This design was run with modified .lib files in place of the original ASAP7 PDK's. Gate delays, capacitances and power were changed (see the excerpt below), so these are not the results of the original ASAP7. The PDK's .lef, .gds and wire RC files are unchanged.

$ cat config.mk
export PLATFORM = asap7
export DESIGN_NAME = eth_tx_arb
export DESIGN_NICKNAME = d
export VERILOG_FILES = /design/src/rtl/eth_tx_arb_pkg.sv /design/src/rtl/eth_tx_arb_rr_pick.sv /design/src/rtl/eth_tx_arb.sv
export SDC_FILE = /design/constraint.sdc
export NUM_CORES = 1
export LEC_CHECK = 0
export BC_NLDM_LIB_FILES = /design/modified/asap7sc7p5t_AO_RVT_FF_nldm_211120.lib /design/modified/asap7sc7p5t_INVBUF_RVT_FF_nldm_220122.lib /design/modified/asap7sc7p5t_OA_RVT_FF_nldm_211120.lib /design/modified/asap7sc7p5t_SIMPLE_RVT_FF_nldm_211120.lib /design/modified/asap7sc7p5t_SEQ_RVT_FF_nldm_220123.lib
export BUFFER_PORTS_ARGS = -buffer_cell BUFx2_ASAP7_75t_R
export CAP_MARGIN = 5
export CORE_MARGIN = 0.5
export CORE_UTILIZATION = 24
export CORNER = BC
export CTS_CLUSTER_SIZE = 20
export DETAILED_ROUTE_END_ITERATION = 16
export REMOVE_ABC_BUFFERS = 1
export SLEW_MARGIN = 20
export SYNTH_ARGS = -nofsm -noshare
export SYNTH_HDL_FRONTEND = slang
export SYNTH_SLANG_ARGS = --single-unit
$ cat constraint.sdc
# times in ps, capacitances in fF
create_clock -name clk_mac -period 865 [get_ports clk_mac]
set_input_delay 216.25 -clock clk_mac [delete_from_list [all_inputs] [get_ports clk_mac]]
set_output_delay 216.25 -clock clk_mac [all_outputs]
set_load 2 [all_outputs]
$ cat src/rtl/eth_tx_arb_pkg.sv
// Shared types and helpers for the frame-level eth_tx arbiter.
// Holds the arbiter state encoding, the counter width default and a popcount helper.
package eth_tx_arb_pkg;

    typedef enum logic [0:0] {
        ARB_IDLE = 1'b0,
        ARB_LOCK = 1'b1
    } arb_state_e;

    localparam int DEF_CNT_W = 16;
    localparam int MAX_REQ   = 8;

    function automatic logic [3:0] popcount8(input logic [7:0] v);
        logic [3:0] n;
        n = 4'd0;
        for (int i = 0; i < 8; i++) begin
            n = n + {3'b000, v[i]};
        end
        return n;
    endfunction

endpackage

$ cat src/rtl/eth_tx_arb_rr_pick.sv
// Combinational round-robin picker: first set request strictly after ptr, with wrap.
module eth_rr_pick
    import eth_tx_arb_pkg::*;
#(
    parameter int N_REQ = 2
) (
    input  logic [N_REQ-1:0] req,
    input  logic [2:0]       ptr,
    output logic             any,
    output logic [2:0]       idx
);

    logic [MAX_REQ-1:0] req_s;
    logic [2:0]         cand_s;

    assign req_s = MAX_REQ'(req);

    // Scan furthest candidate first so the nearest one after ptr wins last.
    always_comb begin
        any    = 1'b0;
        idx    = 3'd0;
        cand_s = 3'd0;
        for (int k = N_REQ; k >= 1; k--) begin
            cand_s = 3'((int'(ptr) + k) % N_REQ);
            any    = any | req_s[cand_s];
            idx    = req_s[cand_s] ? cand_s : idx;
        end
    end

endmodule

$ cat src/rtl/eth_tx_arb.sv
// Frame-level round-robin arbiter sharing the eth_tx byte stream among N_REQ sources.
// One source is locked from its SOF beat to frame end; stray idle beats are flushed and counted.
module eth_tx_arb
    import eth_tx_arb_pkg::*;
#(
    parameter int N_REQ = 2,
    parameter int CNT_W = DEF_CNT_W
) (
    input  logic               clk_mac,
    input  logic               rst,
    input  logic [N_REQ-1:0]   req_en,
    input  logic [N_REQ-1:0]   req_vld,
    input  logic [8*N_REQ-1:0] req_dat,
    input  logic [N_REQ-1:0]   req_sof,
    input  logic [N_REQ-1:0]   req_eof,
    input  logic [N_REQ-1:0]   req_err,
    output logic [N_REQ-1:0]   req_ack,
    output logic               tx_vld,
    output logic [7:0]         tx_dat,
    output logic               tx_sof,
    output logic               tx_eof,
    output logic               tx_err,
    input  logic               tx_ack,
    output logic               grant_vld,
    output logic [2:0]         grant_idx,
    output logic [CNT_W-1:0]   frame_cnt,
    output logic [CNT_W-1:0]   abort_cnt,
    output logic [CNT_W-1:0]   drop_cnt
);

    localparam int SUM_W = CNT_W + 1;

    arb_state_e         state_r;
    arb_state_e         state_nxt_s;
    logic [2:0]         grant_idx_r;
    logic [2:0]         rr_ptr_r;
    logic [CNT_W-1:0]   frame_cnt_r;
    logic [CNT_W-1:0]   abort_cnt_r;
    logic [CNT_W-1:0]   drop_cnt_r;
    logic [MAX_REQ-1:0] vld8_s;
    logic [MAX_REQ-1:0] sof8_s;
    logic [MAX_REQ-1:0] eof8_s;
    logic [MAX_REQ-1:0] err8_s;
    logic [MAX_REQ-1:0] ack8_s;
    logic [MAX_REQ-1:0] stray8_s;
    logic [7:0]         dat8_s [MAX_REQ];
    logic [N_REQ-1:0]   cand_s;
    logic               pick_any_s;
    logic [2:0]         pick_idx_s;
    logic               release_s;
    logic               frame_end_s;

    function automatic logic [CNT_W-1:0] sat_add(input logic [CNT_W-1:0] cnt,
                                                 input logic [3:0]       inc);
        logic [CNT_W:0] sum;
        sum = {1'b0, cnt} + SUM_W'(inc);
        return sum[CNT_W] ? {CNT_W{1'b1}} : sum[CNT_W-1:0];
    endfunction

    // Widen per-source vectors to the 8-source maximum so a 3-bit grant index never overruns.
    assign vld8_s = MAX_REQ'(req_vld);
    assign sof8_s = MAX_REQ'(req_sof);
    assign eof8_s = MAX_REQ'(req_eof);
    assign err8_s = MAX_REQ'(req_err);

    for (genvar i = 0; i < MAX_REQ; i++) begin : g_dat
        if (i < N_REQ) begin : g_real
            assign dat8_s[i] = req_dat[8*i +: 8];
        end else begin : g_pad
            assign dat8_s[i] = 8'h00;
        end
    end

    assign cand_s = req_vld & req_sof & req_en;

    eth_rr_pick #(.N_REQ(N_REQ)) u_pick (
        .req (cand_s),
        .ptr (rr_ptr_r),
        .any (pick_any_s),
        .idx (pick_idx_s)
    );

    assign release_s   = (state_r == ARB_LOCK) && tx_ack && (!tx_vld || tx_err || tx_eof);
    assign frame_end_s = release_s && tx_vld && tx_eof && !tx_err;

    // State register.
    always_ff @(posedge clk_mac or posedge rst) begin
        if (rst) begin
            state_r <= ARB_IDLE;
        end else begin
            state_r <= state_nxt_s;
        end
    end

    // Next-state logic: lock on a pick, return to idle on release.
    always_comb begin
        state_nxt_s = state_r;
        case (state_r)
            ARB_IDLE: begin
                if (pick_any_s) state_nxt_s = ARB_LOCK;
                else            state_nxt_s = ARB_IDLE;
            end
            ARB_LOCK: begin
                if (release_s) state_nxt_s = ARB_IDLE;
                else           state_nxt_s = ARB_LOCK;
            end
            default: state_nxt_s = ARB_IDLE;
        endcase
    end

    // Output mux and ack return; reset forces every strobe low immediately.
    always_comb begin
        tx_vld   = 1'b0;
        tx_dat   = 8'h00;
        tx_sof   = 1'b0;
        tx_eof   = 1'b0;
        tx_err   = 1'b0;
        ack8_s   = {MAX_REQ{1'b0}};
        stray8_s = {MAX_REQ{1'b0}};
        if (rst) begin
            ack8_s = {MAX_REQ{1'b0}};
        end else if (state_r == ARB_LOCK) begin
            tx_vld              = vld8_s[grant_idx_r];
            tx_dat              = dat8_s[grant_idx_r];
            tx_sof              = sof8_s[grant_idx_r];
            tx_eof              = eof8_s[grant_idx_r];
            tx_err              = err8_s[grant_idx_r];
            ack8_s[grant_idx_r] = tx_ack;
        end else begin
            stray8_s = MAX_REQ'(req_vld & ~req_sof & req_en);
            ack8_s   = stray8_s;
        end
    end

    // Grant index and round-robin pointer update at arbitration.
    always_ff @(posedge clk_mac or posedge rst) begin
        if (rst) begin
            grant_idx_r <= 3'd0;
            rr_ptr_r    <= 3'(N_REQ - 1);
        end else if (state_r == ARB_IDLE && pick_any_s) begin
            grant_idx_r <= pick_idx_s;
            rr_ptr_r    <= pick_idx_s;
        end
    end

    // Saturating statistics; a frame with both eof and err counts as an abort.
    always_ff @(posedge clk_mac or posedge rst) begin
        if (rst) begin
            frame_cnt_r <= {CNT_W{1'b0}};
            abort_cnt_r <= {CNT_W{1'b0}};
            drop_cnt_r  <= {CNT_W{1'b0}};
        end else begin
            if (frame_end_s) begin
                frame_cnt_r <= sat_add(frame_cnt_r, 4'd1);
            end
            if (release_s && !frame_end_s) begin
                abort_cnt_r <= sat_add(abort_cnt_r, 4'd1);
            end
            drop_cnt_r <= sat_add(drop_cnt_r, popcount8(stray8_s));
        end
    end

    assign req_ack   = ack8_s[N_REQ-1:0];
    assign grant_vld = (state_r == ARB_LOCK);
    assign grant_idx = grant_idx_r;
    assign frame_cnt = frame_cnt_r;
    assign abort_cnt = abort_cnt_r;
    assign drop_cnt  = drop_cnt_r;

endmodule

$ cat asap7_excerpts/config.mk
# Some lines of asap7/config.mk
# A value set with ?= is a default, which the design's own settings replace.
export DONT_USE_CELLS          = *x1p*_ASAP7* *xp*_ASAP7*
export DONT_USE_CELLS          += SDF* ICG*
export IO_PLACER_H             ?= M4
export IO_PLACER_V             ?= M5
export MIN_ROUTING_LAYER       ?= M2
export MIN_CLK_ROUTING_LAYER   ?= M4
export MAX_ROUTING_LAYER       ?= M7
$ cat asap7_excerpts/tech.lef
# Some lines of asap7/lef/asap7_tech_1x_201209.lef
LAYER M2
  TYPE ROUTING ;
  DIRECTION HORIZONTAL ;
  WIDTH 0.018 ;
  PITCH 0.045 0.036 ;
END M2
LAYER M3
  TYPE ROUTING ;
  DIRECTION VERTICAL ;
  PITCH 0.036 ;
  WIDTH 0.018 ;
END M3
LAYER M4
  TYPE ROUTING ;
  DIRECTION HORIZONTAL ;
  PITCH 0.048 ;
  WIDTH 0.024 ;
END M4
LAYER M5
  TYPE ROUTING ;
  DIRECTION VERTICAL ;
  PITCH 0.048 ;
  WIDTH 0.024 ;
END M5
LAYER M6
  TYPE ROUTING ;
  DIRECTION HORIZONTAL ;
  PITCH 0.064 ;
  WIDTH 0.032 ;
END M6
LAYER M7
  TYPE ROUTING ;
  DIRECTION VERTICAL ;
  PITCH 0.064 ;
  WIDTH 0.032 ;
  TYPE ROUTING ;
  DIRECTION VERTICAL ;
END M7
# Some lines of asap7/lef/asap7sc7p5t_28_R_1x_220121a.lef
SITE asap7sc7p5t
  CLASS CORE ;
  SIZE 0.054 BY 0.270 ;
END asap7sc7p5t
$ cat asap7_excerpts/setRC.tcl
# Some lines of asap7/setRC.tcl
# Resistance in kohm and capacitance in fF, per um of wire. Final timing uses extracted values instead.
set_layer_rc -layer M2 -resistance 4.62311E-02 -capacitance 1.84542E-01
set_layer_rc -layer M3 -resistance 3.63251E-02 -capacitance 1.53955E-01
set_layer_rc -layer M4 -resistance 2.03083E-02 -capacitance 1.89434E-01
set_layer_rc -layer M5 -resistance 1.93005E-02 -capacitance 1.71593E-01
set_layer_rc -layer M6 -resistance 1.18619E-02 -capacitance 1.76146E-01
set_layer_rc -layer M7 -resistance 1.25311E-02 -capacitance 1.47030E-01
set_wire_rc -signal -resistance 3.23151E-02 -capacitance 1.73323E-01
set_wire_rc -clock -resistance 5.13971E-02 -capacitance 1.44549E-01
$ cat asap7_excerpts/modified/cells.lib
/* modified .lib: these are not the original PDK's values */
/* Excerpt of the modified library that the flow read. It holds, for a selection of cell families,
   the type with the most instances after synthesis (run 1). Some cells of the worst setup path
   after layout (run 1) are included. Delay tables are given for some arcs of that path, cut to the
   rows and columns near its slews and loads. Further tables are examples, with their first few
   index points only. All files have the units and conditions of the first. Other cells, attributes
   and tables are omitted. */
/* /design/modified/asap7sc7p5t_AO_RVT_FF_nldm_211120.lib (modified) */
library (asap7sc7p5t_AO_RVT_FF_nldm_211120) {
  delay_model : table_lookup;
  capacitive_load_unit (1,ff);
  leakage_power_unit : "1pW";
  time_unit : "1ps";
  voltage_unit : "1V";
  input_threshold_pct_fall : 50;
  input_threshold_pct_rise : 50;
  nom_voltage : 0.77;
  output_threshold_pct_fall : 50;
  output_threshold_pct_rise : 50;
  slew_lower_threshold_pct_fall : 10;
  slew_lower_threshold_pct_rise : 10;
  slew_upper_threshold_pct_fall : 90;
  slew_upper_threshold_pct_rise : 90;
  lu_table_template (delay_template_7x7_x1) {
    variable_1 : input_net_transition;
    variable_2 : total_output_net_capacitance;
  }
  power_lut_template (power_template_7x7_x1) {
    variable_1 : input_transition_time;
    variable_2 : total_output_net_capacitance;
  }
  cell (AO21x1_ASAP7_75t_R) {
    area : 0.08748;
    leakage_power () {
      value : 140.246;
    }
    pin (Y) {
      direction : output;
      function : "(A1 * A2) + (B)";
      internal_power () {
        related_pin : "B";
        when : "(!A1 * !A2)";
        rise_power (power_template_7x7_x1) {
          index_1 ("5, 10, 20");
          index_2 ("0.72, 1.44");
          values ( \
            "0.1283, 0.134336", \
            "0.122139, 0.127106", \
            "0.118532, 0.123035" \
          );
        }
      }
    }
    pin (A1) {
      direction : input;
      capacitance : 0.837011;
    }
    pin (A2) {
      direction : input;
      capacitance : 0.856134;
    }
    pin (B) {
      direction : input;
      capacitance : 0.856525;
    }
  }
  cell (AOI21x1_ASAP7_75t_R) {
    area : 0.11664;
    pin (Y) {
      direction : output;
      function : "(!A1 * !B) + (!A2 * !B)";
      timing () {
        related_pin : "A2";
        timing_sense : negative_unate;
        timing_type : combinational;
        cell_fall (delay_template_7x7_x1) {
          index_1 ("20, 40");
          index_2 ("0.72, 1.44");
          values ( \
            "15.6057, 18.9886", \
            "18.9522, 23.2115" \
          );
        }
      }
    }
    pin (A1) {
      direction : input;
      capacitance : 1.67372;
    }
    pin (A2) {
      direction : input;
      capacitance : 1.47119;
    }
    pin (B) {
      direction : input;
      capacitance : 1.67619;
    }
  }
}
/* /design/modified/asap7sc7p5t_INVBUF_RVT_FF_nldm_220122.lib (modified) */
library (asap7sc7p5t_INVBUF_RVT_FF_nldm_211120) {
  lu_table_template (delay_template_7x7_x1) {
    variable_1 : input_net_transition;
    variable_2 : total_output_net_capacitance;
  }
  power_lut_template (power_template_7x7_x1) {
    variable_1 : input_transition_time;
    variable_2 : total_output_net_capacitance;
  }
  cell (BUFx2_ASAP7_75t_R) {
    area : 0.0729;
    leakage_power () {
      value : 165.259;
    }
    pin (Y) {
      direction : output;
      function : "A";
      timing () {
        related_pin : "A";
        timing_sense : positive_unate;
        timing_type : combinational;
        cell_rise (delay_template_7x7_x1) {
          index_1 ("20, 40, 80");
          index_2 ("1.44, 2.88, 5.76");
          values ( \
            "24.464, 27.7423, 33.5956", \
            "29.7693, 33.1531, 39.0257", \
            "36.6136, 40.1851, 46.195" \
          );
        }
        cell_fall (delay_template_7x7_x1) {
          index_1 ("5, 10");
          index_2 ("2.88, 5.76");
          values ( \
            "22.3159, 27.772", \
            "24.6605, 30.0748" \
          );
        }
      }
    }
    pin (A) {
      direction : input;
      capacitance : 0.709762;
    }
  }
  cell (BUFx3_ASAP7_75t_R) {
    area : 0.08748;
    pin (Y) {
      direction : output;
      function : "A";
      timing () {
        related_pin : "A";
        timing_sense : positive_unate;
        timing_type : combinational;
        cell_rise (delay_template_7x7_x1) {
          index_1 ("10, 20, 40");
          index_2 ("23.04, 46.08, 92.16");
          values ( \
            "47.5554, 76.7128, 134.923", \
            "51.4026, 80.5821, 138.785", \
            "56.7119, 85.907, 144.097" \
          );
        }
      }
    }
    pin (A) {
      direction : input;
      capacitance : 0.853021;
    }
  }
  cell (INVx1_ASAP7_75t_R) {
    area : 0.04374;
    leakage_power () {
      value : 69.4725;
    }
    pin (Y) {
      direction : output;
      function : "!A";
      timing () {
        related_pin : "A";
        timing_sense : negative_unate;
        timing_type : combinational;
        cell_rise (delay_template_7x7_x1) {
          index_1 ("40, 80, 160");
          index_2 ("0.72, 1.44");
          values ( \
            "16.7948, 22.31", \
            "22.5735, 30.1458", \
            "30.9907, 41.0427" \
          );
        }
      }
      internal_power () {
        related_pin : "A";
        rise_power (power_template_7x7_x1) {
          index_1 ("5, 10");
          index_2 ("0.72, 1.44");
          values ( \
            "0.120208, 0.123803", \
            "0.115739, 0.117903" \
          );
        }
      }
    }
    pin (A) {
      direction : input;
      capacitance : 0.765762;
    }
  }
  cell (INVx2_ASAP7_75t_R) {
    area : 0.05832;
    pin (Y) {
      direction : output;
      function : "!A";
      timing () {
        related_pin : "A";
        timing_sense : negative_unate;
        timing_type : combinational;
        cell_rise (delay_template_7x7_x1) {
          index_1 ("10, 20, 40");
          index_2 ("5.76, 11.52");
          values ( \
            "17.8791, 28.9477", \
            "22.9664, 34.0299", \
            "30.6821, 43.9979" \
          );
        }
      }
    }
    pin (A) {
      direction : input;
      capacitance : 1.4789;
    }
  }
}
/* /design/modified/asap7sc7p5t_OA_RVT_FF_nldm_211120.lib (modified) */
library (asap7sc7p5t_OA_RVT_FF_nldm_211120) {
  lu_table_template (delay_template_7x7_x1) {
    variable_1 : input_net_transition;
    variable_2 : total_output_net_capacitance;
  }
  cell (OAI21x1_ASAP7_75t_R) {
    area : 0.11664;
    leakage_power () {
      value : 130.952;
    }
    pin (Y) {
      direction : output;
      function : "(!A1 * !A2) + (!B)";
      timing () {
        related_pin : "A1";
        timing_sense : negative_unate;
        timing_type : combinational;
        cell_rise (delay_template_7x7_x1) {
          index_1 ("5, 10");
          index_2 ("0.72, 1.44, 2.88");
          values ( \
            "10.5975, 13.2607, 18.4133", \
            "12.69, 15.3114, 20.4798" \
          );
        }
      }
    }
    pin (A1) {
      direction : input;
      capacitance : 1.51184;
    }
    pin (A2) {
      direction : input;
      capacitance : 1.31628;
    }
    pin (B) {
      direction : input;
      capacitance : 1.68225;
    }
  }
}
/* /design/modified/asap7sc7p5t_SIMPLE_RVT_FF_nldm_211120.lib (modified) */
library (asap7sc7p5t_SIMPLE_RVT_FF_nldm_250407) {
  lu_table_template (delay_template_7x7) {
    variable_1 : input_net_transition;
    variable_2 : total_output_net_capacitance;
  }
  cell (AND2x2_ASAP7_75t_R) {
    area : 0.08748;
    cell_leakage_power : 149.879;
    leakage_power () {
      value : 149.879;
    }
    pin (Y) {
      direction : output;
      function : "(A * B)";
    }
    pin (A) {
      direction : input;
      capacitance : 0.723875;
    }
    pin (B) {
      direction : input;
      capacitance : 0.738574;
    }
  }
  cell (AND3x1_ASAP7_75t_R) {
    area : 0.08748;
    pin (Y) {
      direction : output;
      function : "(A * B * C)";
      timing () {
        related_pin : "B";
        timing_sense : positive_unate;
        timing_type : combinational;
        cell_rise (delay_template_7x7) {
          index_1 ("40, 80, 160, 320");
          index_2 ("1.44, 2.88, 5.76");
          values ( \
            "31.9506, 37.7929, 48.2527", \
            "37.0785, 42.9733, 53.4483", \
            "44.3973, 50.5317, 61.0641", \
            "54.5651, 61.1658, 72.097" \
          );
        }
      }
    }
    pin (A) {
      direction : input;
      capacitance : 0.836252;
    }
    pin (B) {
      direction : input;
      capacitance : 0.783932;
    }
    pin (C) {
      direction : input;
      capacitance : 0.826134;
    }
  }
  cell (FAx1_ASAP7_75t_R) {
    area : 0.20412;
    cell_leakage_power : 206.511;
    leakage_power () {
      value : 206.511;
    }
    pin (CON) {
      direction : output;
      function : "(!A * !B) + (!A * !CI) + (!B * !CI)";
      timing () {
        related_pin : "A";
        timing_sense : negative_unate;
        timing_type : combinational;
        cell_rise (delay_template_7x7) {
          index_1 ("5, 10, 20");
          index_2 ("0.72, 1.44, 2.88");
          values ( \
            "17.979, 22.8173, 32.3875", \
            "19.7125, 24.567, 34.1656", \
            "22.8836, 27.7379, 37.3606" \
          );
        }
      }
    }
    pin (SN) {
      direction : output;
      function : "(A * B * !CI) + (A * !B * CI) + (!A * B * CI) + (!A * !B * !CI)";
    }
    pin (A) {
      direction : input;
      capacitance : 2.12501;
    }
    pin (B) {
      direction : input;
      capacitance : 2.33166;
    }
    pin (CI) {
      direction : input;
      capacitance : 1.71734;
    }
  }
  cell (NAND2x1_ASAP7_75t_R) {
    area : 0.08748;
    cell_leakage_power : 146.046;
    leakage_power () {
      value : 146.046;
    }
    pin (Y) {
      direction : output;
      function : "(!A) + (!B)";
      timing () {
        related_pin : "A";
        timing_sense : negative_unate;
        timing_type : combinational;
        cell_rise (delay_template_7x7) {
          index_1 ("5, 10, 20");
          index_2 ("0.72, 1.44, 2.88");
          values ( \
            "8.68553, 10.9281, 15.2872", \
            "10.5213, 12.7772, 17.166", \
            "13.7696, 16.4538, 21.0157" \
          );
        }
      }
    }
    pin (A) {
      direction : input;
      capacitance : 1.51057;
    }
    pin (B) {
      direction : input;
      capacitance : 1.51277;
    }
  }
  cell (NOR2x1_ASAP7_75t_R) {
    area : 0.08748;
    cell_leakage_power : 72.9379;
    leakage_power () {
      value : 72.9379;
    }
    pin (Y) {
      direction : output;
      function : "(!A * !B)";
      timing () {
        related_pin : "A";
        timing_sense : negative_unate;
        timing_type : combinational;
        cell_rise (delay_template_7x7) {
          index_1 ("5, 10");
          index_2 ("0.72, 1.44, 2.88");
          values ( \
            "11.4636, 14.6553, 20.8977", \
            "13.5227, 16.8162, 23.0899" \
          );
        }
      }
    }
    pin (A) {
      direction : input;
      capacitance : 1.28554;
    }
    pin (B) {
      direction : input;
      capacitance : 1.30294;
    }
  }
  cell (OR3x1_ASAP7_75t_R) {
    area : 0.08748;
    cell_leakage_power : 107.026;
    leakage_power () {
      value : 107.026;
    }
    pin (Y) {
      direction : output;
      function : "(A) + (B) + (C)";
      timing () {
        related_pin : "A";
        timing_sense : positive_unate;
        timing_type : combinational;
        cell_rise (delay_template_7x7) {
          index_1 ("5, 10, 20");
          index_2 ("0.72, 1.44, 2.88");
          values ( \
            "13.78, 16.6512, 22.0328", \
            "15.7212, 18.5961, 23.988", \
            "18.3728, 21.289, 26.7547" \
          );
        }
      }
    }
    pin (A) {
      direction : input;
      capacitance : 0.653695;
    }
    pin (B) {
      direction : input;
      capacitance : 0.613187;
    }
    pin (C) {
      direction : input;
      capacitance : 0.646268;
    }
  }
  cell (TIEHIx1_ASAP7_75t_R) {
    area : 0.04374;
    cell_leakage_power : 1.37511;
    leakage_power () {
      value : 1.37511;
    }
    pin (H) {
      direction : output;
      function : "1";
    }
  }
  cell (XNOR2x2_ASAP7_75t_R) {
    area : 0.16038;
    cell_leakage_power : 174.432;
    leakage_power () {
      value : 174.432;
    }
    pin (Y) {
      direction : output;
      function : "(A * B) + (!A * !B)";
      timing () {
        related_pin : "A";
        timing_sense : non_unate;
        timing_type : combinational;
        cell_rise (delay_template_7x7) {
          index_1 ("5, 10, 20");
          index_2 ("1.44, 2.88");
          values ( \
            "37.5309, 41.6349", \
            "39.6222, 43.7359", \
            "43.2823, 47.3909" \
          );
        }
      }
    }
    pin (A) {
      direction : input;
      capacitance : 1.12553;
    }
    pin (B) {
      direction : input;
      capacitance : 1.05491;
    }
  }
}
/* /design/modified/asap7sc7p5t_SEQ_RVT_FF_nldm_220123.lib (modified) */
library (asap7sc7p5t_SEQ_RVT_FF_nldm_220123) {
  lu_table_template (delay_template_7x7) {
    variable_1 : input_net_transition;
    variable_2 : total_output_net_capacitance;
  }
  power_lut_template (passive_power_template_7x1) {
    variable_1 : input_transition_time;
  }
  cell (DFFASRHQNx1_ASAP7_75t_R) {
    area : 0.37908;
    leakage_power () {
      value : 286.006;
    }
    pin (QN) {
      direction : output;
      function : "IQN";
      timing () {
        related_pin : "CLK";
        timing_sense : non_unate;
        timing_type : rising_edge;
        cell_rise (delay_template_7x7) {
          index_1 ("5, 10, 20");
          index_2 ("0.72, 1.44, 2.88");
          values ( \
            "50.6131, 55.4518, 63.4384", \
            "52.6888, 57.5414, 65.5318", \
            "56.3985, 61.2516, 69.2413" \
          );
        }
      }
    }
    pin (CLK) {
      direction : input;
      capacitance : 0.508184;
      internal_power () {
        when : "(!D * !RESETN * !SETN * !QN)";
        rise_power (passive_power_template_7x1) {
          index_1 ("5, 10, 20");
          values ( \
            "0.25422, 0.250542, 0.246979" \
          );
        }
      }
    }
    pin (D) {
      direction : input;
      capacitance : 0.629663;
    }
    pin (RESETN) {
      direction : input;
      capacitance : 0.810938;
    }
    pin (SETN) {
      direction : input;
      capacitance : 1.1761;
    }
    ff (IQN,IQNN) {
      clear : "!SETN";
      clocked_on : "CLK";
      next_state : "!D";
      preset : "!RESETN";
    }
  }
}
# results with the modified .lib
Word-level counts from Yosys, hierarchy flattened. Index checks and enable logic that the tools add are counted.

Bits in registers: 53. Output and inout bits: 66.

Multiplexer cells: 39. Bitwise gates (word level): 11. $lt $le $gt $ge: 5. Add/sub/neg operators: 12. Reductions and logical operators: 13.

Operators by type and width (count): $mux W16 (3); $mux W8 (6); $add A16 B1 Y17 const B (2); $bmux W8 S3 (1); $add A16 B4 Y17 (1); $mux W1 (17); $add A4 B1 Y4 (4); $bmux W1 S3 (4); $lt A3 B4 Y1 const B (3); $and A2 B8 Y8 (1); $and A8 B2 Y8 (1); $logic_and A1 B1 Y1 (8); $not A2 Y8 (1); $and A2 B2 Y2 (3); $mux W3 (2); $add A3 B1 Y4 (1); $bmux W1 S2 (2); $ge A4 B4 Y1 const B (1); $mux W2 (2); $not A3 Y4 (1); $add A2 B1 Y3 (1); $demux W1 S3 (1); $ge A3 B1 Y1 const B (1); $logic_not A1 Y1 (3); 7 further kinds (10).

Longest topological paths before layout. Gate-level depths: netlist (run 1).

Word-level depth: 14. Gate-level depth with buffers: 8. Gate-level depth less buffers: 8.

Hierarchy. Synthesis (run 1) repeated with hierarchy kept, for this count alone.

Cell total of the unflattened synthesis: 378. Area, all modules: 48.901 um2.

By module, submodules not included: eth_tx_arb (cells an instance 372, area an instance 48.420 um2, instances 1, sequential area each 20.091 um2); eth_rr_pick (cells an instance 6, area an instance 0.481 um2, instances 1, sequential area each 0.000 um2).

Worst setup path before layout (run 1). No wires, ideal clock.

Kind: input-to-reg. From: input rst. To: register drop_cnt_r[14] (netlist: drop_cnt[14]). Slack: 90.7 ps. Buffers on the path: 0. Stages: 8. Data arrival time: 765.3 ps. Cell sequence: INVx1 -> AND5x1 -> FAx1 -> OR5x2 -> OR4x2 -> OR3x2 -> OR3x2 -> AO21x2.

Cells in the longest elaborated chain, start to end: 10.

Ends and longest elaborated chain: start: declaration (RTL line eth_tx_arb.sv:10) `input logic rst,`; $mux W8 (*) (RTL line eth_tx_arb.sv:120) `if (rst) begin`; $add A1 B1 Y2 (RTL line eth_tx_arb_pkg.sv:17) `n = n + {3'b000, v[i]};`; $add A2 B1 Y3 (RTL line eth_tx_arb_pkg.sv:17); $add A3 B1 Y4 (RTL line eth_tx_arb_pkg.sv:17); $add A4 B1 Y4 (3 in a row) (RTL line eth_tx_arb_pkg.sv:17); $add A4 B1 Y4 (*) (RTL line eth_tx_arb_pkg.sv:17); $add A16 B4 Y17 (*) (RTL line eth_tx_arb.sv:56) `sum = {1'b0, cnt} + SUM_W'(inc);`; $mux W16 (*) (RTL line eth_tx_arb.sv:57) `return sum[CNT_W] ? {CNT_W{1'b1}} : sum[CNT_W-1:0];`; end signal: assignment (RTL line eth_tx_arb.sv:151) `drop_cnt_r <= {CNT_W{1'b0}};`; end signal: assignment (RTL line eth_tx_arb.sv:159) `drop_cnt_r <= sat_add(drop_cnt_r, popcount8(stray8_s));`; end: declaration (RTL line eth_tx_arb.sv:39) `logic [CNT_W-1:0] drop_cnt_r;`.

Mark *: on every way between the ends. The rest lies on a longest branch, timed or not. A chain may end at the register's enable or synchronous reset.

Worst setup path in the final report (run 1).
From: input rst. To: output req_ack[1].

Cells in the longest elaborated chain, start to end: 1.

Ends and longest elaborated chain: $mux W2 (RTL line eth_tx_arb.sv:120); end: declaration (RTL line eth_tx_arb.sv:17) `output logic [N_REQ-1:0] req_ack,`.

No other way between the ends.

Cells and area after synthesis (run 1), for the excerpt's cell types.
Cells by type: INVx1 (count 57, area 2.493 um2); AO21x1 (count 54, area 4.724 um2); DFFASRHQNx1 (count 51, area 19.333 um2); AND2x2 (count 28, area 2.449 um2); OR3x1 (count 22, area 1.925 um2); OAI21x1 (count 16, area 1.866 um2); NAND2x1 (count 16, area 1.400 um2); NOR2x1 (count 16, area 1.400 um2); AND3x1 (count 12, area 1.050 um2); AOI21x1 (count 8, area 0.933 um2); BUFx2 (count 8, area 0.583 um2); BUFx3 (count 4, area 0.350 um2); XNOR2x2 (count 3, area 0.481 um2); FAx1 (count 1, area 0.204 um2); TIEHIx1 (count 1, area 0.044 um2); types not in the excerpt (20) (count 75, area 8.121 um2); total (count 372, area 47.356 um2).

Worst setup path after layout (run 1), arc by arc. With extracted wires. A load is pins plus wire; the timer also models wire resistance, so a delay can differ from the table's value at that load.

Kind: input-to-output. Arrival at the input port: 216.2 ps.

Arc by arc: BUFx2 (arc A->Y, transitions fall->fall, input wire delay 0.1 ps, input transition 0.3 ps, fanout 3, output load 3.62 fF, cell delay 21.4 ps, output arrival 237.7 ps); INVx2 (arc A->Y, transitions fall->rise, input wire delay 0.4 ps, input transition 18.0 ps, fanout 7, output load 6.78 fF, cell delay 23.3 ps, output arrival 261.4 ps); BUFx3 (arc A->Y, transitions rise->rise, input wire delay 0.6 ps, input transition 35.3 ps, fanout 48, output load 48.10 fF, cell delay 83.7 ps, output arrival 345.8 ps); AND3x1 (arc B->Y, transitions rise->rise, input wire delay 5.7 ps, input transition 152.7 ps, fanout 2, output load 2.80 fF, cell delay 49.4 ps, output arrival 400.8 ps); AOI21x1 (arc A2->Y, transitions rise->fall, input wire delay 0.3 ps, input transition 29.8 ps, fanout 1, output load 0.92 fF, cell delay 18.3 ps, output arrival 419.4 ps); INVx1 (arc A->Y, transitions fall->rise, input wire delay 0.1 ps, input transition 41.9 ps, fanout 1, output load 1.16 fF, cell delay 20.4 ps, output arrival 439.9 ps); BUFx2 (arc A->Y, transitions rise->rise, input wire delay 0.2 ps, input transition 24.5 ps, fanout 1, output load 2.15 fF, cell delay 27.2 ps, output arrival 467.3 ps).

Data arrival time: 467.5 ps. Required time: 648.8 ps. Slack: 181.2 ps.

# results with the modified .lib
==> results of run 1 <==
[flip-flops by register name, indices dropped and copies added (netlist names)]
signal and count:
rr_ptr_r 1, drop_cnt 16, frame_cnt 16, grant_idx 1, abort_cnt 16, grant_vld 1
[stage by stage]
stage	area [sq um]	std cells	util, %
3_5_place_dp	58.3	605	30.3
6_report	59.1	613	30.7
2_1_floorplan	48.5	410	-
3_3_place_gp	58.3	605	30.3
4_1_cts	59.1	613	30.7
5_1_grt	59.1	613	30.7
[routing by layer]
layer	routed length, microns	vias up	global-route usage, %
M2	433	2099	14.4
M4	131	61	2.26
M7	0	-	0
M3	506	306	11.2
M5	42	0	1.81
M6	0	0	0
M1	-	1488	-
[power breakdown]
part	leakage (nW)	switching [mW]	internal, mW
sequential	9.10	0.0414	0.0864
clock	1.19	0.0295	0.0169
combinational	44.6	0.110	0.0776
total	54.9	0.181	0.181
[final timing paths]
path,start,to,slack [ps],depth (start not counted)
min,drop_cnt[15]$_DFF_PP0_,drop_cnt[15]$_DFF_PP0_,56,1
min reg2reg,drop_cnt[15]$_DFF_PP0_,drop_cnt[15]$_DFF_PP0_,56,1
max in group asynchronous,rst,rr_ptr_r[0]$_DFFE_PP1P_,566,3
min in group asynchronous,rst,drop_cnt[7]$_DFF_PP0_,154,2
max,rst,req_ack[1],181,7
max reg2reg,grant_idx[0]$_DFFE_PP0P_,frame_cnt[7]$_DFFE_PP0P_,401,5
[placed cells by master (no fill, tap or decap), types with 3 or more instances in the layout]
master,count
OR5x1,7
XNOR2x2,3
DFFASRHQNx1,51
NOR2x1,16
AND3x1,12
AO21x1,54
OAI21x1,16
AO21x2,3
OR3x1,22
INVx1,56
OR4x1,16
BUFx4,5
NAND2x1,16
OR2x2,13
AOI21x1,8
OA21x2,7
BUFx2,92
AND5x1,6
TIEHIx1,51
AND4x1,7
AND2x2,28
[cell type report]
class                           count  area, sq um
Clock inverter                      2        0.131
Timing Repair Buffer               93         6.79
Tie cell                           53         2.32
Inverter                           58         2.60
Tap cell                          102         2.97
Multi-Input combinational cell    248         24.3
Clock buffer                        6        0.685
Fill cell                         961          133
Sequential cell                    51         19.3
[logic make-up after synthesis]
logic type / count (synthesis) / synth area share, %
other: 2 / 0.185
XOR/XNOR: 4 / 1.35
adder cells (fa/ha/maj): 1 / 0.431
buffers and inverters: 71 / 7.73
AND/OR/NAND/NOR: 152 / 30.2
AO/OA/AOI/OAI: 91 / 19.2
flip-flops: 51 / 40.8
[critical path: cells and delay by family]
family | cells | cell delay [ps]
buffers and inverters | 5 | 176
AO/OA/AOI/OAI | 1 | 18
AND/OR/NAND/NOR | 1 | 49
==> flow_summary.ini, run 1 <==
[status]
status = finished, final reports clean

[synth]
synth-seq-cells = 51
syn_area_per_cell_sq_um = 0.127
ys_warn_count = 1
synthTopCellsByCount = INVx1 (57), AO21x1 (54), DFFASRHQNx1 (51), AND2x2 (28), OR3x1 (22)
synthArstFlopShare_pct = 100
synth_cell_types = 35
synth_top_area_share_pct = 40.8
syn_inst = 372
synthFlopType = DFFASRHQNx1
yosysMostFrequentCell = INVx1
syn_area_sq_um = 47.4
synthTopCellsByArea = DFFASRHQNx1 (41%), AO21x1 (10%), INVx1 (5.3%)
synth_top_area_cell = DFFASRHQNx1
seq_area_frac_synth_pct = 40.8

[detailed_routing]
first_pass_iters = 4
antenna_left = 0
routed_wl_mm = 1.11
wl_per_cell_microns = 1.82
drtIter0Drc = 87
drc = 0
routed_via_density = 6.45
via_count = 3954

[die]
die-area_sq_um = 226
io_pins = 95
row_count = 51
core_sq_um = 193
initial_core_util_pct = 24.6
die_h_microns = 15.0
die_w_microns = 15.0

[final_layout]
drive_above_1_share_pct = 33.1
area_delta_synth_final_pct = 24.8
antennaDiodeCount = 0
finalNetCount = 540

[critical_path]
cp.arrival_ps = 468
cp_max_fo = 48
slowest_delay_ps = 84
crit_top_cell = BUFx2
crit_path_top_delay_cell = BUFx3
cp.required_ps = 649
cp-start-kind = primary input
crit_type = in -> out
cp-end-kind = output port
path_cells = BUFx2 > INVx2 > BUFx3 > AND3x1 > AOI21x1 > INVx1 > BUFx2

[power_and_ir_drop]
power_density_mw_per_mm2 = 6120
max-vdd-ir-drop_v = 0.00116
p_total_mw = 0.362
p_leak_nw = 54.9

[clock_tree]
path_clk_slew_ps = 30
cts_tree = done
htree_levels = 2
cts-root-buf = BUFx4
cts_max_path_buffers = 2
worstSkewPairLatency_ps = 66
ctsResizeCount = 0
cts.sinks = 51
ctsHoldBuffers = 0
cts_buffers = 5
cts_setup_buffers = 0

[global_routing]
grt_pass1_vias = 3742
grt_pass1_wl_mm = 1.79
globalRouteOverflowTotal = 0
track_usage_pct = 6.05
grt_max_degree = 49

[placed_design]
portBuffers = 92
post-place-ws_ps = 185
hpwl_microns = 868
gp_routability_congestion = 0.563

[timing]
period_minus_slack_ps = 684
tns_ps = 0
max_slew_margin_pct = 47.8
finalHoldViolations = 0
worst_pin_slew_ps = 167
hold_ws_ps = 55.9
rsz0062_at_grt = false
finClkSkew_ps = 4.08
setup_ws_ps = 181
fmax_ghz = 1.46
setup_viol = 0
fin_crit_sh_pct = 79.0
drv_slew = 0

[hold_path]
hold_class = reg -> reg

[run]
drv_cap = 0
Note: power is estimated with default switching activity, not from simulation.
==> inputs of run 2 (changes only) <==
==> constraint.sdc (replaced) <==
# times in ps, capacitances in fF
create_clock -name clk_mac -period 660 [get_ports clk_mac]
set_input_delay 165 -clock clk_mac [delete_from_list [all_inputs] [get_ports clk_mac]]
set_output_delay 165 -clock clk_mac [all_outputs]
set_load 2 [all_outputs]
# results with the modified .lib
==> flow_summary.ini, run 2 (synthesis results as in run 1) <==
[timing]
period_minus_slack_ps = 577
fmax_ghz = 1.73
fin_crit_sh_pct = 87.5
setup_viol = 0
finClkSkew_ps = 4.88
finalHoldViolations = 0
tns_ps = 0
worst_pin_slew_ps = 170
setup_ws_ps = 82.7
rsz0062_at_grt = false
max_slew_margin_pct = 47.0
drv_slew = 0

[clock_tree]
cts.sinks = 51
ctsResizeCount = 0
path_clk_slew_ps = 30
cts_tree = done
cts_setup_buffers = 0
cts-root-buf = BUFx4
ctsHoldBuffers = 0
cts_max_path_buffers = 2
worstSkewPairLatency_ps = 67
htree_levels = 2
cts_buffers = 5

[die]
io_pins = 95
die_h_microns = 15.0
die-area_sq_um = 226
core_sq_um = 193
die_w_microns = 15.0
initial_core_util_pct = 24.6
row_count = 51

[final_layout]
antennaDiodeCount = 0
most-common-layout-cells = BUFx2 (92), INVx1 (56), AO21x1 (54)
final_common_cell = BUFx2
finalNetCount = 540
area_delta_synth_final_pct = 24.8
final_cell_area_sq_um = 59.1
drive_above_1_share_pct = 33.1
fill_cells = 946
instances_no_fill = 613

[power_and_ir_drop]
p_leak_nw = 54.9
power_frac_seq_pct = 35.2
switching_power_mw = 0.240
power_density_mw_per_mm2 = 8070
clockPowerShare_pct = 13.0
p_int_mw = 0.237
p_sw_share_pct = 50.3
p_total_mw = 0.477
pwr-share-comb_pct = 51.8
max-vdd-ir-drop_v = 0.00148

[critical_path]
crit_type = in -> out
reg2reg_slack_ps = 194
r2r-end = frame_cnt[0]$_DFFE_PP0P_
cp.arrival_ps = 412
slowest_delay_ps = 84
crit_top_cell = BUFx2
cp_max_fo = 48
r2r_cells = 5
path_cells = BUFx2 > INVx2 > BUFx3 > AND3x1 > AOI21x1 > INVx1 > BUFx2
crit_path_top_delay_cell = BUFx3
timing.rr.start = grant_idx[0]$_DFFE_PP0P_
cp.required_ps = 495
cp-start-kind = primary input
cp-end-kind = output port

[detailed_routing]
drc = 0
antenna_left = 0
first_pass_iters = 3
routed_wl_mm = 1.14
via_count = 3987
routed_via_density = 6.50
wl_per_cell_microns = 1.86
drtIter0Drc = 186

[placed_design]
placed_area_sq_um = 58.3
hpwl_microns = 888
portBuffers = 92
dp_cells = 605
post-place-ws_ps = 82.1
gp_routability_congestion = 0.556

[status]
status = finished, final reports clean

[hold_path]
hold_start = drop_cnt[15]$_DFF_PP0_
worstHoldEndpoint = drop_cnt[15]$_DFF_PP0_
hold_class = reg -> reg
min_path_cells = 1

[global_routing]
grt_pass1_vias = 3801
track_usage_pct = 6.20
grt_pass1_wl_mm = 1.82
globalRouteOverflowTotal = 0
grt_max_degree = 49

[run]
drv_cap = 0
[run 2: cell counts in the layout (fill, tap and decap cells not counted)]
Identical to the previous run, type by type.
[run 2: layer usage]
layer / wire length, microns / GRT usage (%) / part of all wire, % / up-vias
M1: - / - / - / 1488
M2: 441 / 15.0 / 39 / 2150
M3: 536 / 11.7 / 47 / 294
M4: 126 / 1.95 / 11 / 55
M5: 37 / 1.66 / 3.2 / 0
M6: 0 / 0 / 0 / 0
M7: 0 / 0 / 0 / -
[run 2: layout make-up]
class                      count  area [sq um]  share of cell area, %
inverter                      58          2.60                   4.39
tie                           53          2.32                   3.92
timing repair buffer          93          6.79                   11.5
clock inverter                 2         0.131                  0.222
multi-input combinational    248          24.3                   41.1
sequential                    51          19.3                   32.7
tap                          102          2.97                   5.03
clock buffer                   6         0.685                   1.16
[run 2: worst max-delay path: cells and delay by family]
family / cells / cell delay [ps]
AO/OA/AOI/OAI: 1 / 19
buffers and inverters: 5 / 173
AND/OR/NAND/NOR: 1 / 49
[run 2: metrics by stage]
stage | hold slack, ps | util, %
6_report | 55.9 | 30.7
5_1_grt | 58.0 | 30.7
4_1_cts | 56.5 | 30.7
3_5_place_dp | 55.3 | 30.3
3_3_place_gp | 55.6 | 30.3
2_1_floorplan | 50.8 | -
[run 2: worst max-delay path by stage]
stage          from                      to  slack, ps
2_1_floorplan   rst  drop_cnt[14]$_DFF_PP0_        -63
3_3_place_gp    rst              req_ack[1]         82
3_5_place_dp    rst              req_ack[1]         82
4_1_cts         rst              req_ack[1]         81
5_1_grt         rst              req_ack[1]         70
6_report        rst              req_ack[1]         83
[run 2: power groups by stage]
stage | clock network, mW | logic, mW | registers [mW]
finish | 0.0620 | 0.247 | 0.168
global route | 0.0663 | 0.260 | 0.171
CTS | 0.0627 | 0.249 | 0.168
detailed placement | 0 | 0.248 | 0.169
global placement | 0 | 0.246 | 0.169
floorplan | 0 | 0.186 | 0.162
==> inputs of run 3 (changes only) <==
--- a/config.mk
+++ b/config.mk
@@ -5,14 +5,18 @@
 export SDC_FILE = /design/constraint.sdc
 export NUM_CORES = 1
 export LEC_CHECK = 0
+export ABC_AREA = 1
 export BC_NLDM_LIB_FILES = /design/modified/asap7sc7p5t_AO_RVT_FF_nldm_211120.lib /design/modified/asap7sc7p5t_INVBUF_RVT_FF_nldm_220122.lib /design/modified/asap7sc7p5t_OA_RVT_FF_nldm_211120.lib /design/modified/asap7sc7p5t_SIMPLE_RVT_FF_nldm_211120.lib /design/modified/asap7sc7p5t_SEQ_RVT_FF_nldm_220123.lib
 export BUFFER_PORTS_ARGS = -buffer_cell BUFx2_ASAP7_75t_R
 export CAP_MARGIN = 5
+export CELL_PAD_IN_SITES_DETAIL_PLACEMENT = 1
+export CELL_PAD_IN_SITES_GLOBAL_PLACEMENT = 2
 export CORE_MARGIN = 0.5
 export CORE_UTILIZATION = 24
 export CORNER = BC
 export CTS_CLUSTER_SIZE = 20
 export DETAILED_ROUTE_END_ITERATION = 16
+export PLACE_DENSITY_LB_ADDON = 0.1
 export REMOVE_ABC_BUFFERS = 1
 export SLEW_MARGIN = 20
 export SYNTH_ARGS = -nofsm -noshare
# results with the modified .lib
==> flow_summary.ini, run 3 <==
[timing]
tns_ps = 0
setup_ws_ps = 101
fmax_ghz = 1.79
max_slew_margin_pct = 44.7
drv_slew = 0
finClkSkew_ps = 4.02
period_minus_slack_ps = 559
worst_pin_slew_ps = 177
finalHoldViolations = 0
hold_ws_ps = 52.3
fin_crit_sh_pct = 84.7
rsz0062_at_grt = false
setup_viol = 0

[placed_design]
placed_area_sq_um = 60.8
portBuffers = 92
gp_routability_congestion = 0.547
hpwl_microns = 873
post-place-ws_ps = 58.7

[final_layout]
antennaDiodeCount = 0
area_delta_synth_final_pct = 23.5
finalNetCount = 550
drive_above_1_share_pct = 33.6
most-common-layout-cells = BUFx2 (92), INVx1 (68), NAND2x1 (59)
fill_cells = 1218
final_cell_area_sq_um = 61.6
final_util_pct = 30.0
final_common_cell = BUFx2

[die]
core_sq_um = 206
die_w_microns = 15.4
row_count = 53
initial_core_util_pct = 24.3
die_h_microns = 15.4
io_pins = 95
die-area_sq_um = 238

[critical_path]
cp-end-kind = output port
cp_max_fo = 52
cp-start-kind = primary input
cp.arrival_ps = 394
cp.required_ps = 495
crit_type = in -> out

[global_routing]
globalRouteOverflowTotal = 0
grt_pass1_wl_mm = 1.81
track_usage_pct = 5.83
grt_max_degree = 53
grt_pass1_vias = 3623

[synth]
synth-seq-cells = 51
synthTopCellsByArea = DFFASRHQNx1 (39%), NAND2x1 (10%), OAI21x1 (8.6%)
synth_top_area_share_pct = 38.7
seq_area_frac_synth_pct = 38.7
synthTopCellsByCount = INVx1 (69), NAND2x1 (59), DFFASRHQNx1 (51), OAI21x1 (37), AND3x1 (24)
syn_area_sq_um = 49.9
ys_warn_count = 1
synth_top_area_cell = DFFASRHQNx1
synth_cell_types = 33
yosysMostFrequentCell = INVx1
synthArstFlopShare_pct = 100
synthFlopType = DFFASRHQNx1
syn_inst = 381
syn_area_per_cell_sq_um = 0.131

[hold_path]
hold_class = reg -> reg

[power_and_ir_drop]
p_leak_nw = 56.7
max-vdd-ir-drop_v = 0.00112
power_density_mw_per_mm2 = 5850

[clock_tree]
cts_buffers = 5
cts-root-buf = BUFx4
ctsHoldBuffers = 0
htree_levels = 2
worstSkewPairLatency_ps = 67
cts_setup_buffers = 0
cts.sinks = 51
ctsResizeCount = 0
cts_tree = done
path_clk_slew_ps = 31
cts_max_path_buffers = 2

[detailed_routing]
first_pass_iters = 2
dr_wl_m4_microns = 81
routed_via_density = 5.74
drtIter0Drc = 58
dr_wl_m3_microns = 540
wl_per_cell_microns = 1.79
via_count = 3596
wl_m2_microns = 469
drc = 0
antenna_left = 0
routed_wl_mm = 1.12

[status]
status = finished, final reports clean

[run]
drv_cap = 0
-- run 3: cell types whose count changed after synthesis, moves of 5 or more --
cell,previous run,this run
AO21x1,54,10
NAND2x1,16,59
OAI21x1,16,37
OR3x1,22,1
OA21x2,7,23
XOR2x2,1,17
AND2x2,28,13
AND3x1,12,24
INVx1,57,69
OR2x2,13,3
OR4x1,16,7
AOI21x1,8,0
OR5x1,7,0
AND5x1,6,1
-- run 3: critical path, stage by stage --
cell and delay, ps:
BUFx2 26, INVx2 14, BUFx3 81, AND3x1 47, AO21x1 32, BUFx2 26
-- run 3: metrics by stage --
stage	std cells	power (mW)
global route	627	0.379
finish	627	0.360
CTS	627	0.366
detailed placement	619	0.303
floorplan	419	0.255
global placement	619	0.302
-- run 3: path summary, 6_finish.rpt --
path,cells after the start,slack [ps],from,end
max in group asynchronous,3,416,rst,rr_ptr_r[0]$_DFFE_PP1P_
min,1,52,frame_cnt[14]$_DFFE_PP0P_,frame_cnt[15]$_DFFE_PP0P_
max,6,101,rst,req_ack[1]
min reg2reg,1,52,frame_cnt[14]$_DFFE_PP0P_,frame_cnt[15]$_DFFE_PP0P_
max reg2reg,9,154,grant_vld$_DFF_PP0_,drop_cnt[13]$_DFF_PP0_
min in group asynchronous,3,157,rst,drop_cnt[1]$_DFF_PP0_
-- run 3: cell type report --
cell class                 count  area, sq um  share of cell area [%]
multi-input combinational    242         25.9                    42.0
sequential                    51         19.3                    31.4
timing repair buffer          94         6.88                    11.2
inverter                      73         3.27                    5.30
tap                          106         3.09                    5.02
tie                           53         2.32                    3.76
clock buffer                   6        0.685                    1.11
clock inverter                 2        0.131                   0.213
-- run 3: kinds of logic after synthesis --
| family | synth area share [%] |
|---|---|
| buffers and inverters | 9.18 |
| XOR/XNOR | 6.14 |
| other | 0.175 |
| flip-flops | 38.7 |
| adder cells (fa/ha/maj) | 0.409 |
| AND/OR/NAND/NOR | 28.9 |
| AO/OA/AOI/OAI | 16.5 |
-- run 3: power by group --
part | internal [mW] | switching [mW]
logic | 0.0703 | 0.120
registers | 0.0900 | 0.0176
clock network | 0.0222 | 0.0401
-- run 3: layer usage --
| layer | vias to the layer above | share of wire, % | track usage [%] |
|---|---|---|---|
| M1 | 1421 | - | - |
| M2 | 1995 | 42 | 12.7 |
| M3 | 145 | 48 | 11.5 |
| M4 | 35 | 7.2 | 2.73 |
| M5 | 0 | 2.8 | 1.66 |
| M6 | 0 | 0 | 0 |
| M7 | - | 0 | 0 |
